### src/rtl/if_bus_if_if.sv
// rtl/if_bus_if_if.sv - arbitrated instruction-fetch memory bus bundle
interface if_bus_if_if #(
    parameter int DAT_WIDTH = 32,
    parameter int ADD_WIDTH = 30
);
    logic                 bus_req_o;
    logic                 bus_grant_i;
    logic [ADD_WIDTH-1:0] bus_addr_o;
    logic                 bus_as_o;
    logic [DAT_WIDTH-1:0] bus_rd_data_i;
    logic                 bus_rdy_i;
    logic                 bus_err_o;

    modport master (
        output bus_req_o,
        output bus_addr_o,
        output bus_as_o,
        output bus_err_o,
        input  bus_grant_i,
        input  bus_rd_data_i,
        input  bus_rdy_i
    );

    modport slave (
        input  bus_req_o,
        input  bus_addr_o,
        input  bus_as_o,
        input  bus_err_o,
        output bus_grant_i,
        output bus_rd_data_i,
        output bus_rdy_i
    );
endinterface

### src/rtl/if_bus_if.sv
// rtl/if_bus_if.sv - instruction-fetch bus master (IDLE/REQ/ACCESS)
// Optional ACCESS watchdog enabled by defining IF_BUS_TIMEOUT_EN.
module if_bus_if #(
    parameter int                   DAT_WIDTH   = 32,
    parameter int                   ADD_WIDTH   = 30,
    parameter int                   TIMEOUT_CYC = 16,
    parameter logic [DAT_WIDTH-1:0] ISA_NOP     = 'h13
) (
    input  logic                 clk_i,
    input  logic                 rst_i,
    input  logic                 fetch_req_i,
    input  logic [ADD_WIDTH-1:0] pc_i,
    input  logic                 flush_i,
    output logic [DAT_WIDTH-1:0] instru_o,
    output logic                 busy_o,
    if_bus_if_if.master          bus
);
    typedef enum logic [1:0] {
        S_IDLE   = 2'd0,
        S_REQ    = 2'd1,
        S_ACCESS = 2'd2
    } state_t;

    state_t               r_state;
    logic                 r_bus_req;
    logic                 r_bus_as;
    logic [ADD_WIDTH-1:0] r_bus_addr;
    logic                 r_abort;
    logic                 w_complete;

`ifdef IF_BUS_TIMEOUT_EN
    localparam int               TMO_W    = $clog2(TIMEOUT_CYC + 1);
    localparam logic [TMO_W-1:0] TMO_LAST = TMO_W'(TIMEOUT_CYC - 1);

    logic [TMO_W-1:0] r_tmo_cnt;
    logic             r_bus_err;
`endif

    always_ff @(posedge clk_i) begin
        if (rst_i) begin
            r_state    <= S_IDLE;
            r_bus_req  <= 1'b0;
            r_bus_as   <= 1'b0;
            r_bus_addr <= '0;
            r_abort    <= 1'b0;
`ifdef IF_BUS_TIMEOUT_EN
            r_tmo_cnt  <= '0;
            r_bus_err  <= 1'b0;
`endif
        end else begin
            r_bus_as  <= 1'b0;
`ifdef IF_BUS_TIMEOUT_EN
            r_bus_err <= 1'b0;
`endif
            case (r_state)
                S_IDLE: begin
                    r_bus_req <= 1'b0;
                    if (fetch_req_i) begin
                        r_state   <= S_REQ;
                        r_bus_req <= 1'b1;
                    end
                end
                S_REQ: begin
                    if (!fetch_req_i) begin
                        r_state   <= S_IDLE;
                        r_bus_req <= 1'b0;
                    end else if (bus.bus_grant_i) begin
                        r_state    <= S_ACCESS;
                        r_bus_addr <= pc_i;
                        r_bus_as   <= 1'b1;
`ifdef IF_BUS_TIMEOUT_EN
                        r_tmo_cnt  <= '0;
`endif
                    end
                end
                S_ACCESS: begin
                    if (bus.bus_rdy_i) begin
                        r_abort   <= 1'b0;
                        r_state   <= fetch_req_i ? S_REQ : S_IDLE;
                        r_bus_req <= fetch_req_i;
                    end else begin
                        // A flush during a pending access cannot cancel it on the bus; drop its data later.
                        if (flush_i) begin
                            r_abort <= 1'b1;
                        end
`ifdef IF_BUS_TIMEOUT_EN
                        if (r_tmo_cnt == TMO_LAST) begin
                            r_bus_err <= 1'b1;
                            r_abort   <= 1'b0;
                            r_state   <= S_IDLE;
                            r_bus_req <= 1'b0;
                        end else begin
                            r_tmo_cnt <= r_tmo_cnt + 1'b1;
                        end
`endif
                    end
                end
                default: begin
                    r_state   <= S_IDLE;
                    r_bus_req <= 1'b0;
                end
            endcase
        end
    end

    assign w_complete = !rst_i && (r_state == S_ACCESS) && bus.bus_rdy_i
                        && !r_abort && !flush_i;
    assign instru_o   = w_complete ? bus.bus_rd_data_i : ISA_NOP;
    assign busy_o     = !rst_i && !w_complete && fetch_req_i && !flush_i;

    assign bus.bus_req_o  = r_bus_req;
    assign bus.bus_as_o   = r_bus_as;
    assign bus.bus_addr_o = r_bus_addr;
`ifdef IF_BUS_TIMEOUT_EN
    assign bus.bus_err_o  = r_bus_err;
`else
    assign bus.bus_err_o  = (TIMEOUT_CYC < 0);
`endif
endmodule

### src/flat_wrapper.sv
// flat-port wrapper written by rule: the top's interface ports become plain ports
module if_bus_if_flat 
#(
    parameter int                   DAT_WIDTH   = 32,
    parameter int                   ADD_WIDTH   = 30,
    parameter int                   TIMEOUT_CYC = 16,
    parameter logic [DAT_WIDTH-1:0] ISA_NOP     = 'h13
)
  (clk_i, rst_i, fetch_req_i, pc_i, flush_i, instru_o, busy_o, bus_bus_req_o, bus_bus_addr_o, bus_bus_as_o, bus_bus_err_o, bus_bus_grant_i, bus_bus_rd_data_i, bus_bus_rdy_i);
  if_bus_if_if #(.DAT_WIDTH(DAT_WIDTH), .ADD_WIDTH(ADD_WIDTH)) bus_i ();
  input  logic clk_i;
  input  logic rst_i;
  input  logic fetch_req_i;
  input  logic [ADD_WIDTH-1:0] pc_i;
  input  logic flush_i;
  output logic [DAT_WIDTH-1:0] instru_o;
  output logic busy_o;
  output wire logic [$bits(bus_i.bus_req_o)-1:0] bus_bus_req_o;
  output wire logic [$bits(bus_i.bus_addr_o)-1:0] bus_bus_addr_o;
  output wire logic [$bits(bus_i.bus_as_o)-1:0] bus_bus_as_o;
  output wire logic [$bits(bus_i.bus_err_o)-1:0] bus_bus_err_o;
  input wire logic [$bits(bus_i.bus_grant_i)-1:0] bus_bus_grant_i;
  input wire logic [$bits(bus_i.bus_rd_data_i)-1:0] bus_bus_rd_data_i;
  input wire logic [$bits(bus_i.bus_rdy_i)-1:0] bus_bus_rdy_i;
  assign bus_bus_req_o = bus_i.bus_req_o;
  assign bus_bus_addr_o = bus_i.bus_addr_o;
  assign bus_bus_as_o = bus_i.bus_as_o;
  assign bus_bus_err_o = bus_i.bus_err_o;
  assign bus_i.bus_grant_i = bus_bus_grant_i;
  assign bus_i.bus_rd_data_i = bus_bus_rd_data_i;
  assign bus_i.bus_rdy_i = bus_bus_rdy_i;
  if_bus_if #(.DAT_WIDTH(DAT_WIDTH), .ADD_WIDTH(ADD_WIDTH), .TIMEOUT_CYC(TIMEOUT_CYC), .ISA_NOP(ISA_NOP)) u_core (.clk_i(clk_i), .rst_i(rst_i), .fetch_req_i(fetch_req_i), .pc_i(pc_i), .flush_i(flush_i), .instru_o(instru_o), .busy_o(busy_o), .bus(bus_i));
endmodule
### config.mk
export PLATFORM = asap7
export DESIGN_NAME = if_bus_if_flat
export DESIGN_NICKNAME = d
export VERILOG_FILES = /design/src/rtl/if_bus_if_if.sv /design/src/rtl/if_bus_if.sv /design/src/flat_wrapper.sv
export SDC_FILE = /design/constraint.sdc
export NUM_CORES = 1
export LEC_CHECK = 0
export BUFFER_PORTS_ARGS = -buffer_cell BUFx4_ASAP7_75t_R
export CAP_MARGIN = 20
export CORE_UTILIZATION = 44
export CORNER = BC
export DETAILED_ROUTE_END_ITERATION = 10
export GPL_TIMING_DRIVEN = 0
export HOLD_SLACK_MARGIN = 6.0
export PLACE_DENSITY = 0.81
export SLEW_MARGIN = 20
export SYNTH_ARGS = -nofsm -noshare
export SYNTH_HDL_FRONTEND = slang
export SYNTH_SLANG_ARGS = --single-unit
### constraint.sdc
# times in ps, capacitances in fF
create_clock -name clk_i -period 167 [get_ports clk_i]
set_input_delay 25.05 -clock clk_i [delete_from_list [all_inputs] [get_ports clk_i]]
set_output_delay 25.05 -clock clk_i [all_outputs]
set_load 5 [all_outputs]
---- Yosys cells after proc, flatten, opt, wreduce, memory -nomap -nowiden ----
Index checks and enable logic that the tools add are counted.
word-level totals
  register bits after elaboration ......... 35
  input bits .............................. 68
  output and inout port bits .............. 66
  logic and storage cells ................. 45
cells by class
  eq/ne operators ......................... 6
  muxes and demuxes ....................... 14
  bitwise gates (word level) .............. 2
  reductions and logical operators ........ 18
operators with widths
  operator                                                                number
  32-bit 2-to-1 mux                                                       1
  2-bit 2-to-1 mux                                                        4
  1-bit logical AND                                                       7
  1-bit 2-to-1 mux                                                        7
  2-bit inequality test (second input constant)                           3
  2-bit case mux with 3 select lines                                      1
  3-bit AND reduction                                                     2
  1-bit zero test                                                         4
  2-bit AND reduction                                                     2
  3-bit inequality test (second input constant)                           1
  1-bit case mux with 3 select lines                                      1
  3-bit OR reduction                                                      1
  2-bit by 1-bit equality test with 1-bit output (second input constant)  1
  2-bit equality test (second input constant)                             1
  2-bit zero test                                                         1
  1-bit NOT                                                               2
  2-bit nonzero test                                                      1

---- Logic depth before layout (Yosys ltp) ----
Gate-level depths: netlist of run 1.
  word-level depth ........................ 9
  depth in mapped cells ................... 6
  gate-level depth less buffers ........... 3

---- Worst setup path after synthesis of run 1 ----
Ideal clock, no wire load.
  path type ............................... reg-to-output
  start point ............................. register u_core.r_state[1]
  end point ............................... output port instru_o[10]
  arrival time ............................ 134.1 ps
  data required time ...................... 142.0 ps
  slack ................................... 7.9 ps
  cell stages (with the launch flop) ...... 7
  path buffers ............................ 3
  cells stage by stage .................... DFFHQNx1 > BUFx6f > INVx2 > AND5x2 > BUFx6f > BUFx12f > AND2x4
on the way
  word-level cells in the longest chain between the ends .. 6
ends and longest elaborated chain
  item                            RTL line            source
  start, declared                 if_bus_if.sv:24     state_t r_state;
  start signal, assigned          if_bus_if.sv:79     r_state <= fetch_req_i ? S_REQ : S_IDLE;
  2-bit equality test             if_bus_if.sv:106    assign w_complete = !rst_i && (r_state == S_ACCESS) && bus.bus_rdy_i
  1-bit logical AND (2 in a row)  if_bus_if.sv:106
  1-bit logical AND (2 in a row)  if_bus_if.sv:107    && !r_abort && !flush_i;
  32-bit 2-to-1 mux               if_bus_if.sv:108    assign instru_o = w_complete ? bus.bus_rd_data_i : ISA_NOP;
  end, declared                   flat_wrapper.sv:16  output logic [DAT_WIDTH-1:0] instru_o;
No other way between the ends.

---- Final worst setup path of run 1 ----
  start point ............................. register u_core.r_state[0]
  end point ............................... output port instru_o[8]
Same word-level chain as after synthesis.

==> impl_metrics.json, run 1 <==
{
  "synth_fp_nets": 274,
  "rows": 28,
  "io_pins": 134,
  "worst_slew_pin_slew_ps": 41.4,
  "grt_util_all_layers_pct": 9.44,
  "postLayoutCoreUtil_pct": 77.3,
  "crit_required_ps": 142,
  "grt_max_degree": 13,
  "post-route-period-util_pct": 127,
  "synth_flop_cell": "DFFHQNx1",
  "yosys-top-cells-area": "DFFHQNx1 39%, OA211x2 14%, OR4x1 12%, AND2x2 7.6%, AND2x4 6.1%",
  "cp_max_fo": 6,
  "fin_crit_ps": 212,
  "hold_class": "primary input to flop",
  "drv_cap": 0,
  "cts_tree": "done",
  "r2r-start": "u_core.r_state[1]",
  "cts.clk_slew.worst_paths_ps": 25,
  "root_buffer": "BUFx2",
  "vias": 2460,
  "drt_first_pass_iters": 3,
  "core_sq_um": 58.4,
  "status": "finished, violations left",
  "tns_ps": -1379,
  "hold_start": "fetch_req_i",
  "worst-setup-path-type": "flop to output port",
  "fin_ws_ps": -45.0,
  "synth_top_area_share_pct": 38.5,
  "wl_microns": 742,
  "fp.dieArea_sq_um": 95.3,
  "drtAntennaViolNets": 0,
  "failed_checks": "setup timing",
  "via_per_inst": 5.96,
  "portBuffers": 132,
  "r2r_setup_slack_ps": -0.9,
  "stdcell_count": 413,
  "globalRouteOverflowTotal": 0,
  "max-slew-margin-rel_pct": 87.0,
  "n_antenna_cell": 0,
  "wl_m3_microns": 306,
  "die_w_microns": 9.76,
  "powerDensity_nw_per_um2": 15200,
  "ys_warn_count": 1,
  "syn_area_sq_um": 26.5,
  "async_flop_share_pct": 0,
  "hpwlAfterDp_microns": 553,
  "grt_first_pass_wirelength_mm": 1.18,
  "p_leak_nw": 36.5,
  "die_y_microns": 9.76,
  "skew_ps": 2.61,
  "setup_viol": 43,
  "cts_sinks": 35,
  "nets": 424,
  "synthToLayoutAreaGrowth_pct": 70.3,
  "ys_seq_area_share_pct": 38.5,
  "top_layer_used": "M5",
  "drive_above_1_share_pct": 68.9,
  "startpoint": "u_core.r_state[0]",
  "dp_cells": 394,
  "syn_area_per_cell_sq_um": 0.129,
  "clk_latency_ps": 38,
  "ys_types": 23,
  "rsz0062_at_grt": "true",
  "wl_m4_microns": 108,
  "initial_core_util_pct": 45.4,
  "n_fill_cell": 300,
  "hold_violations": 0,
  "synth_cells": 206,
  "cp-start-kind": "flop",
  "end_kind": "output port",
  "routabilityCongestion": 0.526,
  "wl_per_cell_microns": 1.80,
  "grt_pass1_vias": 2396,
  "htree_levels": 2,
  "clockBufferDepth": 2,
  "cp.arrival_ps": 187,
  "m2_length_microns": 284,
  "synth_top_area_cell": "DFFHQNx1",
  "drcViolationCount": 0,
  "dr.first_iter.drc_count": 36,
  "irDropWorstVdd_mv": 5.07,
  "numCtsBuffers": 5,
  "max_freq_mhz": 4720,
  "ys_ff_latch": 35,
  "finalMaxSlewViolations": 0
}
-- state kept, by name, summed over array words and instances (netlist names) --
signal / flops
u_core.bus.bus_addr_o: 30
u_core.bus.bus_as_o: 1
u_core.bus.bus_req_o: 1
u_core.r_abort: 1
u_core.r_state: 2
-- layout by cell type, fill, tap and decap left out, drive strengths merged --
master,n
NAND2,1
NOR2,1
AO32,1
OR5,3
AND3,1
OR3,1
TIELO,1
AO21,1
AND4,1
DFFHQN,35
AND5,1
OA21,2
AND2,34
AO22,1
INV,41
OA211,32
OR4,30
BUF,170
-- cell type report --
class | count | area, sq um | share of cell area, %
Timing Repair Buffer | 144 | 16.1 | 35.7
Tap cell | 56 | 1.63 | 3.62
Buffer | 20 | 2.25 | 4.97
Tie cell | 1 | 0.0437 | 0.0969
Sequential cell | 35 | 10.2 | 22.6
Multi-Input combinational cell | 110 | 12.5 | 27.6
Clock buffer | 6 | 0.481 | 1.07
Inverter | 39 | 1.76 | 3.91
Clock inverter | 2 | 0.190 | 0.420
-- kinds of logic after synthesis --
| logic type | count (synthesis) | share of synthesized area [%] |
|---|---|---|
| compound gates | 37 | 16.1 |
| buf+inv | 60 | 15.6 |
| flops | 35 | 38.5 |
| other cells | 1 | 0.165 |
| simple gates | 73 | 29.6 |
-- per-stage QoR --
| stage | hold slack (ps) | area, sq um | total power [mW] | worst slack, ps |
|---|---|---|---|---|
| after floorplan | 42.4 | 26.5 | 0.423 | 7.88 |
| after global placement | 46.3 | 41.6 | 0.509 | -16.2 |
| after detailed placement | 46.1 | 41.6 | 0.509 | -16.2 |
| after CTS | 20.7 | 44.5 | 0.688 | -45.4 |
| after global routing | 19.1 | 45.1 | 0.705 | -51.5 |
| final | 21.7 | 45.1 | 0.688 | -45.0 |
-- routing by layer --
metal | track usage, % | vias up
M1 | - | 1003
M2 | 20.1 | 1225
M3 | 16.5 | 181
M4 | 6.28 | 51
M5 | 3.83 | 0
M6 | 0 | 0
M7 | 0 | -
-- cell usage after synthesis (2+ instances only) --
master	n
INVx1	36
DFFHQNx1	35
OA211x2	32
OR4x1	30
AND2x2	23
AND2x4	11
BUFx2	10
BUFx6f	9
INVx2	3
OR5x1	3
OA21x2	2
-- worst max-delay path, cell delays in order, from the launching register on --
cell and delay (ps):
DFFHQNx1 42, BUFx6f 15, AND5x2 31, BUFx6f 17, BUFx12f 14, AND2x4 14
BUFx6f 13
-- where the power goes --
group          leakage (nW)  internal, mW  switching [mW]
sequential             5.74         0.329         0.00333
clock                 0.451        0.0641           0.120
combinational          30.3        0.0999          0.0721
total                  36.5         0.493           0.195
-- final timing paths --
check                                                  to  cells past startpoint
worst max-delay path                          instru_o[8]                      6
worst min-delay path                 u_core.bus.bus_req_o                      3
worst max register to register  u_core.bus.bus_addr_o[19]                      5
worst min register to register       u_core.bus.bus_req_o                      2
-- what timing repair did --
action,CTS,global route
setup buffers,6,3
cloned,1,3
setup endpoints to repair,33,63
pin swaps,22,9
gates resized for setup,56,9
hold buffers,0,0
(Power assumes the default switching activity.)
==> inputs of run 2 (changes only) <==
ABC_AREA = 1   (was default)
CORE_UTILIZATION = 45   (was 44)
PLACE_DENSITY = 0.78   (was 0.81)
==> impl_metrics.json, run 2 <==
{
  "finalMaxSlewViolations": 0,
  "clk_latency_ps": 37,
  "synthToLayoutAreaGrowth_pct": 55.3,
  "hold_class": "primary input to flop",
  "multiInputGateArea_sq_um": 20.5,
  "crit_chain": "INVx2, NOR2x2, NAND3x2, BUFx6f, NOR3x1, BUFx6f",
  "wl_m3_microns": 380,
  "setup_viol": 33,
  "max_stage_delay_ps": 43,
  "drive_above_1_share_pct": 46.7,
  "drv_cap": 0,
  "ys_types": 22,
  "synth_top_area_share_pct": 28.6,
  "critPathTopFamily": "buffers and inverters",
  "hold_violations": 0,
  "cp-start-kind": "flop",
  "drcViolationCount": 0,
  "rsz0062_at_grt": "true",
  "worstSetupPathDepth": 6,
  "routabilityCongestion": 0.503,
  "worst_r2r_path_depth": 6,
  "globalRouteOverflowTotal": 0,
  "post-route-period-util_pct": 125,
  "grt_first_pass_wirelength_mm": 1.34,
  "n_fill_cell": 364,
  "dpl_cell_area_sq_um": 50.8,
  "max-slew-margin-rel_pct": 84.5,
  "fin_crit_ps": 209,
  "cp.arrival_ps": 184,
  "clockBufferDepth": 2,
  "cts_tree": "done",
  "rows": 32,
  "worst_slew_pin_slew_ps": 49.8,
  "nets": 494,
  "synth_top_area_cell": "DFFHQNx1",
  "top_layer_used": "M5",
  "crit_end": "instru_o[2]",
  "irDropWorstVdd_mv": 3.75,
  "final_common_cell": "BUFx4",
  "ys_ff_latch": 35,
  "die_y_microns": 10.9,
  "grt_pass1_vias": 2802,
  "portBuffers": 130,
  "core_sq_um": 76.5,
  "cp_max_fo": 7,
  "ys_seq_area_share_pct": 28.6,
  "failed_checks": "setup timing",
  "async_flop_share_pct": 0,
  "worst-setup-path-type": "flop to output port",
  "ys_warn_count": 1,
  "r2r-start": "u_core.r_state[1]",
  "crit_required_ps": 142,
  "r2r_setup_slack_ps": 14,
  "largest_reg_flops": 30,
  "layout_common_cells": "100 x BUFx4, 65 x INVx1, 42 x BUFx6f",
  "root_buffer": "BUFx2",
  "max_freq_mhz": 4790,
  "n_antenna_cell": 0,
  "drt_first_pass_iters": 3,
  "seq_area_sq_um": 10.2,
  "wl_per_cell_microns": 1.69,
  "fin_ws_ps": -41.9,
  "slowest_stage": "DFFHQNx1",
  "yosys-top-cells-area": "DFFHQNx1 29%, NAND3x1 14%, NOR3x1 13%, AOI21x1 11%, OAI21x1 10%",
  "wl_microns": 830,
  "cts.clk_slew.worst_paths_ps": 25,
  "synth_fp_nets": 340,
  "worst-path-buf-inv": 3,
  "postLayoutCoreUtil_pct": 72.4,
  "p_leak_nw": 38.5,
  "m2_length_microns": 320,
  "holdWs_ps": 6.65,
  "syn_area_sq_um": 35.7,
  "synth_top_cells_by_count": "65 x INVx1, 35 x DFFHQNx1, 34 x AOI21x1",
  "grt_util_all_layers_pct": 8.59,
  "finish.instance_area_sq_um": 55.4,
  "drtAntennaViolNets": 0,
  "numCtsBuffers": 5,
  "fp.dieArea_sq_um": 119,
  "hpwlAfterDp_microns": 635,
  "synth.most_common_cell": "INVx1",
  "startpoint": "u_core.r_state[0]",
  "initial_core_util_pct": 46.6,
  "crit_top_cell": "BUFx6f",
  "io_pins": 134,
  "powerDensity_nw_per_um2": 12600,
  "syn_area_per_cell_sq_um": 0.131,
  "htree_levels": 2,
  "cts_sinks": 35,
  "rr_endpoint": "u_core.bus.bus_addr_o[6]",
  "vias": 2827,
  "grt_max_degree": 11,
  "via_per_inst": 5.77,
  "skew_ps": 2.65,
  "synth_cells": 272,
  "end_kind": "output port",
  "dr.first_iter.drc_count": 61,
  "wl_m4_microns": 80,
  "synth_flop_cell": "DFFHQNx1",
  "die_w_microns": 10.9,
  "status": "finished, violations left"
}
==> run 2: stage by stage <==
step / total power, mW / std cells / setup TNS [ps] / setup slack (ps)
2_1_floorplan: 0.456 / 272 / 0 / 3.85
3_3_place_gp: 0.538 / 466 / -402 / -15.5
3_5_place_dp: 0.539 / 466 / -453 / -17.3
4_1_cts: 0.693 / 481 / -1444 / -45.7
5_1_grt: 0.715 / 490 / -1536 / -49.3
6_report: 0.697 / 490 / -1309 / -41.9
==> run 2: layout make-up <==
cell class	count	area share, %
Buffer	25	5.45
Clock buffer	6	0.790
Clock inverter	1	0.132
Inverter	67	5.34
Multi-Input combinational cell	144	37.1
Sequential cell	35	18.5
Tap cell	64	3.37
Tie cell	1	0.0790
Timing Repair Buffer	147	29.3
==> run 2: repair_timing <==
| action | CTS | global route |
|---|---|---|
| pin swaps | 3 | 1 |
| gates cloned | 3 | 0 |
| hold buffers | 2 | 8 |
| hold endpoints to repair | 5 | 8 |
| gates resized for setup | 82 | 3 |
| setup buffers | 3 | 1 |
| endpoints found under the setup margin | 33 | 33 |
==> run 2: worst register-to-register path: stages, from the launching register on <==
cell	delay, ps
DFFHQNx2	48
BUFx3	20
NAND2x2	9
NOR2x2	22
BUFx12f	23
NAND3x1	14
AOI21x1	9
==> run 2: worst min-delay path by stage <==
stage | slack, ps | endpoint | from | cells after the start
2_1_floorplan | 30 | u_core.r_abort | flush_i | 2
3_5_place_dp | 37 | u_core.bus.bus_addr_o[27] | rst_i | 2
5_1_grt | 6 | u_core.bus.bus_addr_o[19] | pc_i[19] | 3
4_1_cts | 6 | u_core.bus.bus_addr_o[8] | pc_i[8] | 3
3_3_place_gp | 37 | u_core.bus.bus_addr_o[28] | rst_i | 2
6_report | 7 | u_core.bus.bus_addr_o[1] | pc_i[1] | 3
==> run 2: logic make-up after synthesis <==
group | share of synthesized area (%)
buffers and inverters | 16.8
and+or+nand+nor | 33.0
AOI/OAI and AO/OA | 21.5
DFF | 28.6
other | 0.123
==> run 2: per-layer routing <==
layer / vias up / GRT usage, %
M1: 1147 / -
M7: - / 0
M4: 62 / 3.88
M3: 158 / 16.0
M5: 0 / 3.37
M2: 1460 / 18.8
M6: 0 / 0
==> run 2: power breakdown <==
group          internal, mW  total, mW  switching (mW)
sequential            0.324      0.327         0.00261
clock                0.0514      0.157           0.106
combinational        0.0980      0.213           0.115
total                 0.474      0.697           0.224
==> inputs of run 3 (changes only) <==
CORE_UTILIZATION = 44   (was 45)
PLACE_DENSITY = 0.79   (was 0.78)
clock period = 180 ps   (was 167 ps; I/O delays follow)
==> impl_metrics.json, run 3 (synthesis gave the netlist of run 2 again) <==
{
  "status": "finished, violations left",
  "failed_checks": "setup timing",
  "layout_common_cells": "100 x BUFx4, 65 x INVx1, 42 x BUFx6f",
  "p_total_uw": 695,
  "hpwlAfterDp_microns": 615,
  "max_freq_mhz": 4720,
  "max_stage_delay_ps": 44,
  "clockBufferDepth": 2,
  "top_layer_used": "M5",
  "htree_levels": 2,
  "globalRouteOverflowTotal": 0,
  "rsz0062_at_grt": "true",
  "numCtsBuffers": 5,
  "crit_top_cell": "BUFx6f",
  "final_common_cell": "BUFx4",
  "powerDensity_nw_per_um2": 12600,
  "drcViolationCount": 0,
  "grt_first_pass_wirelength_mm": 1.30,
  "routabilityCongestion": 0.519,
  "fp.dieArea_sq_um": 121,
  "drt_first_pass_iters": 2,
  "tns_ps": -974,
  "cp.arrival_ps": 185,
  "wl_m3_microns": 373,
  "end_kind": "output port",
  "slowest_stage": "DFFHQNx1",
  "worst_slew_pin_slew_ps": 50.0,
  "setup_viol": 33,
  "skew_ps": 3.52,
  "via_per_inst": 5.66,
  "wl_microns": 816,
  "io_pins": 134,
  "largest_reg_flops": 30,
  "cts_sinks": 35,
  "critPathTopFamily": "buffers and inverters",
  "die_w_microns": 11.0,
  "root_buffer": "BUFx2",
  "worst-path-buf-inv": 3,
  "stdcell_count": 491,
  "finalMaxSlewViolations": 0,
  "rows": 33,
  "irDropWorstVdd_mv": 4.32,
  "core_sq_um": 79.9,
  "grt_max_degree": 13,
  "drv_cap": 0,
  "cp_max_fo": 7,
  "cp-start-kind": "flop",
  "cts.clk_slew.worst_paths_ps": 27,
  "post-route-period-util_pct": 118,
  "hold_violations": 0,
  "cts_tree": "done",
  "drtAntennaViolNets": 0,
  "hold_class": "primary input to flop",
  "p_leak_nw": 38.6,
  "nets": 492,
  "synthToLayoutAreaGrowth_pct": 55.1,
  "postLayoutCoreUtil_pct": 69.2,
  "dr.first_iter.drc_count": 33,
  "m2_length_microns": 307,
  "dp_cells": 468,
  "fin_ws_ps": -31.7,
  "drive_above_1_share_pct": 46.1,
  "holdWs_ps": 7.44,
  "max-slew-margin-rel_pct": 84.4,
  "wl_m4_microns": 87,
  "die_y_microns": 11.0,
  "worst-setup-path-type": "flop to output port",
  "grt_pass1_vias": 2787,
  "clk_latency_ps": 39,
  "crit_chain": "INVx2, NOR2x2, NAND3x2, BUFx6f, NOR3x1, BUFx6f",
  "initial_core_util_pct": 44.7,
  "crit_required_ps": 153,
  "wl_per_cell_microns": 1.66,
  "fin_crit_ps": 212,
  "vias": 2781,
  "grt_util_all_layers_pct": 8.28,
  "portBuffers": 130,
  "n_antenna_cell": 0
}
-- run 3: cell count changes in the layout (fill, tap and decap cells not counted) --
cell / delta
INVx5: +1
NOR3x2: -2
BUFx2: -3
BUFx12: +1
NOR3x1: +2
-- run 3: metrics by stage --
step                      worst slack, ps  cell area (sq um)
after floorplan                      14.9               35.7
after global placement              -4.09               50.9
after detailed placement            -5.87               50.9
after CTS                           -35.2               54.6
after global routing                -40.3               55.3
final                               -31.7               55.3
-- run 3: metal layers --
layer	vias to the layer above	GRT usage, %
M7	-	0
M6	0	0
M5	0	2.99
M4	66	3.70
M3	171	15.7
M2	1397	18.2
M1	1147	-
-- run 3: worst paths after layout --
path	start	cells after the start	slack, ps	to
min reg2reg	u_core.bus.bus_addr_o[1]	3	44	u_core.bus.bus_addr_o[1]
max reg2reg	u_core.r_state[1]	6	26	u_core.bus.bus_addr_o[8]
min	pc_i[9]	3	7	u_core.bus.bus_addr_o[9]
max	u_core.r_state[0]	6	-32	instru_o[28]
-- run 3: cell type report --
| type | instances | area [sq um] |
|---|---|---|
| plain buffers | 25 | 3.02 |
| clock buffers | 6 | 0.598 |
| clock inverters | 2 | 0.175 |
| fillers | 412 | 24.6 |
| inverters | 67 | 2.96 |
| multi-input cells | 144 | 20.3 |
| flip-flops and latches | 35 | 10.2 |
| well taps | 66 | 1.92 |
| tie cells | 1 | 0.0437 |
| repair buffers | 145 | 16.1 |
-- run 3: tightest hold or removal path, cell delays in order --
cell and delay [ps]:
BUFx4 16, NAND3x1 11, AOI21x1 7
-- run 3: what timing repair did --
| action | CTS | global route |
|---|---|---|
| gates resized for setup | 81 | 2 |
| cloned | 3 | 0 |
| pin swaps | 3 | 1 |
| hold endpoints to repair | 5 | 6 |
| setup buffers | 4 | 0 |
| endpoints found under the setup margin | 33 | 33 |
| hold buffers | 2 | 6 |
-- run 3: power by group --
group          switching [mW]  total, mW  internal [mW]
Clock                   0.113      0.196         0.0832
Combinational           0.105      0.195         0.0901
Sequential            0.00241      0.303          0.301
Total                   0.220      0.695          0.474
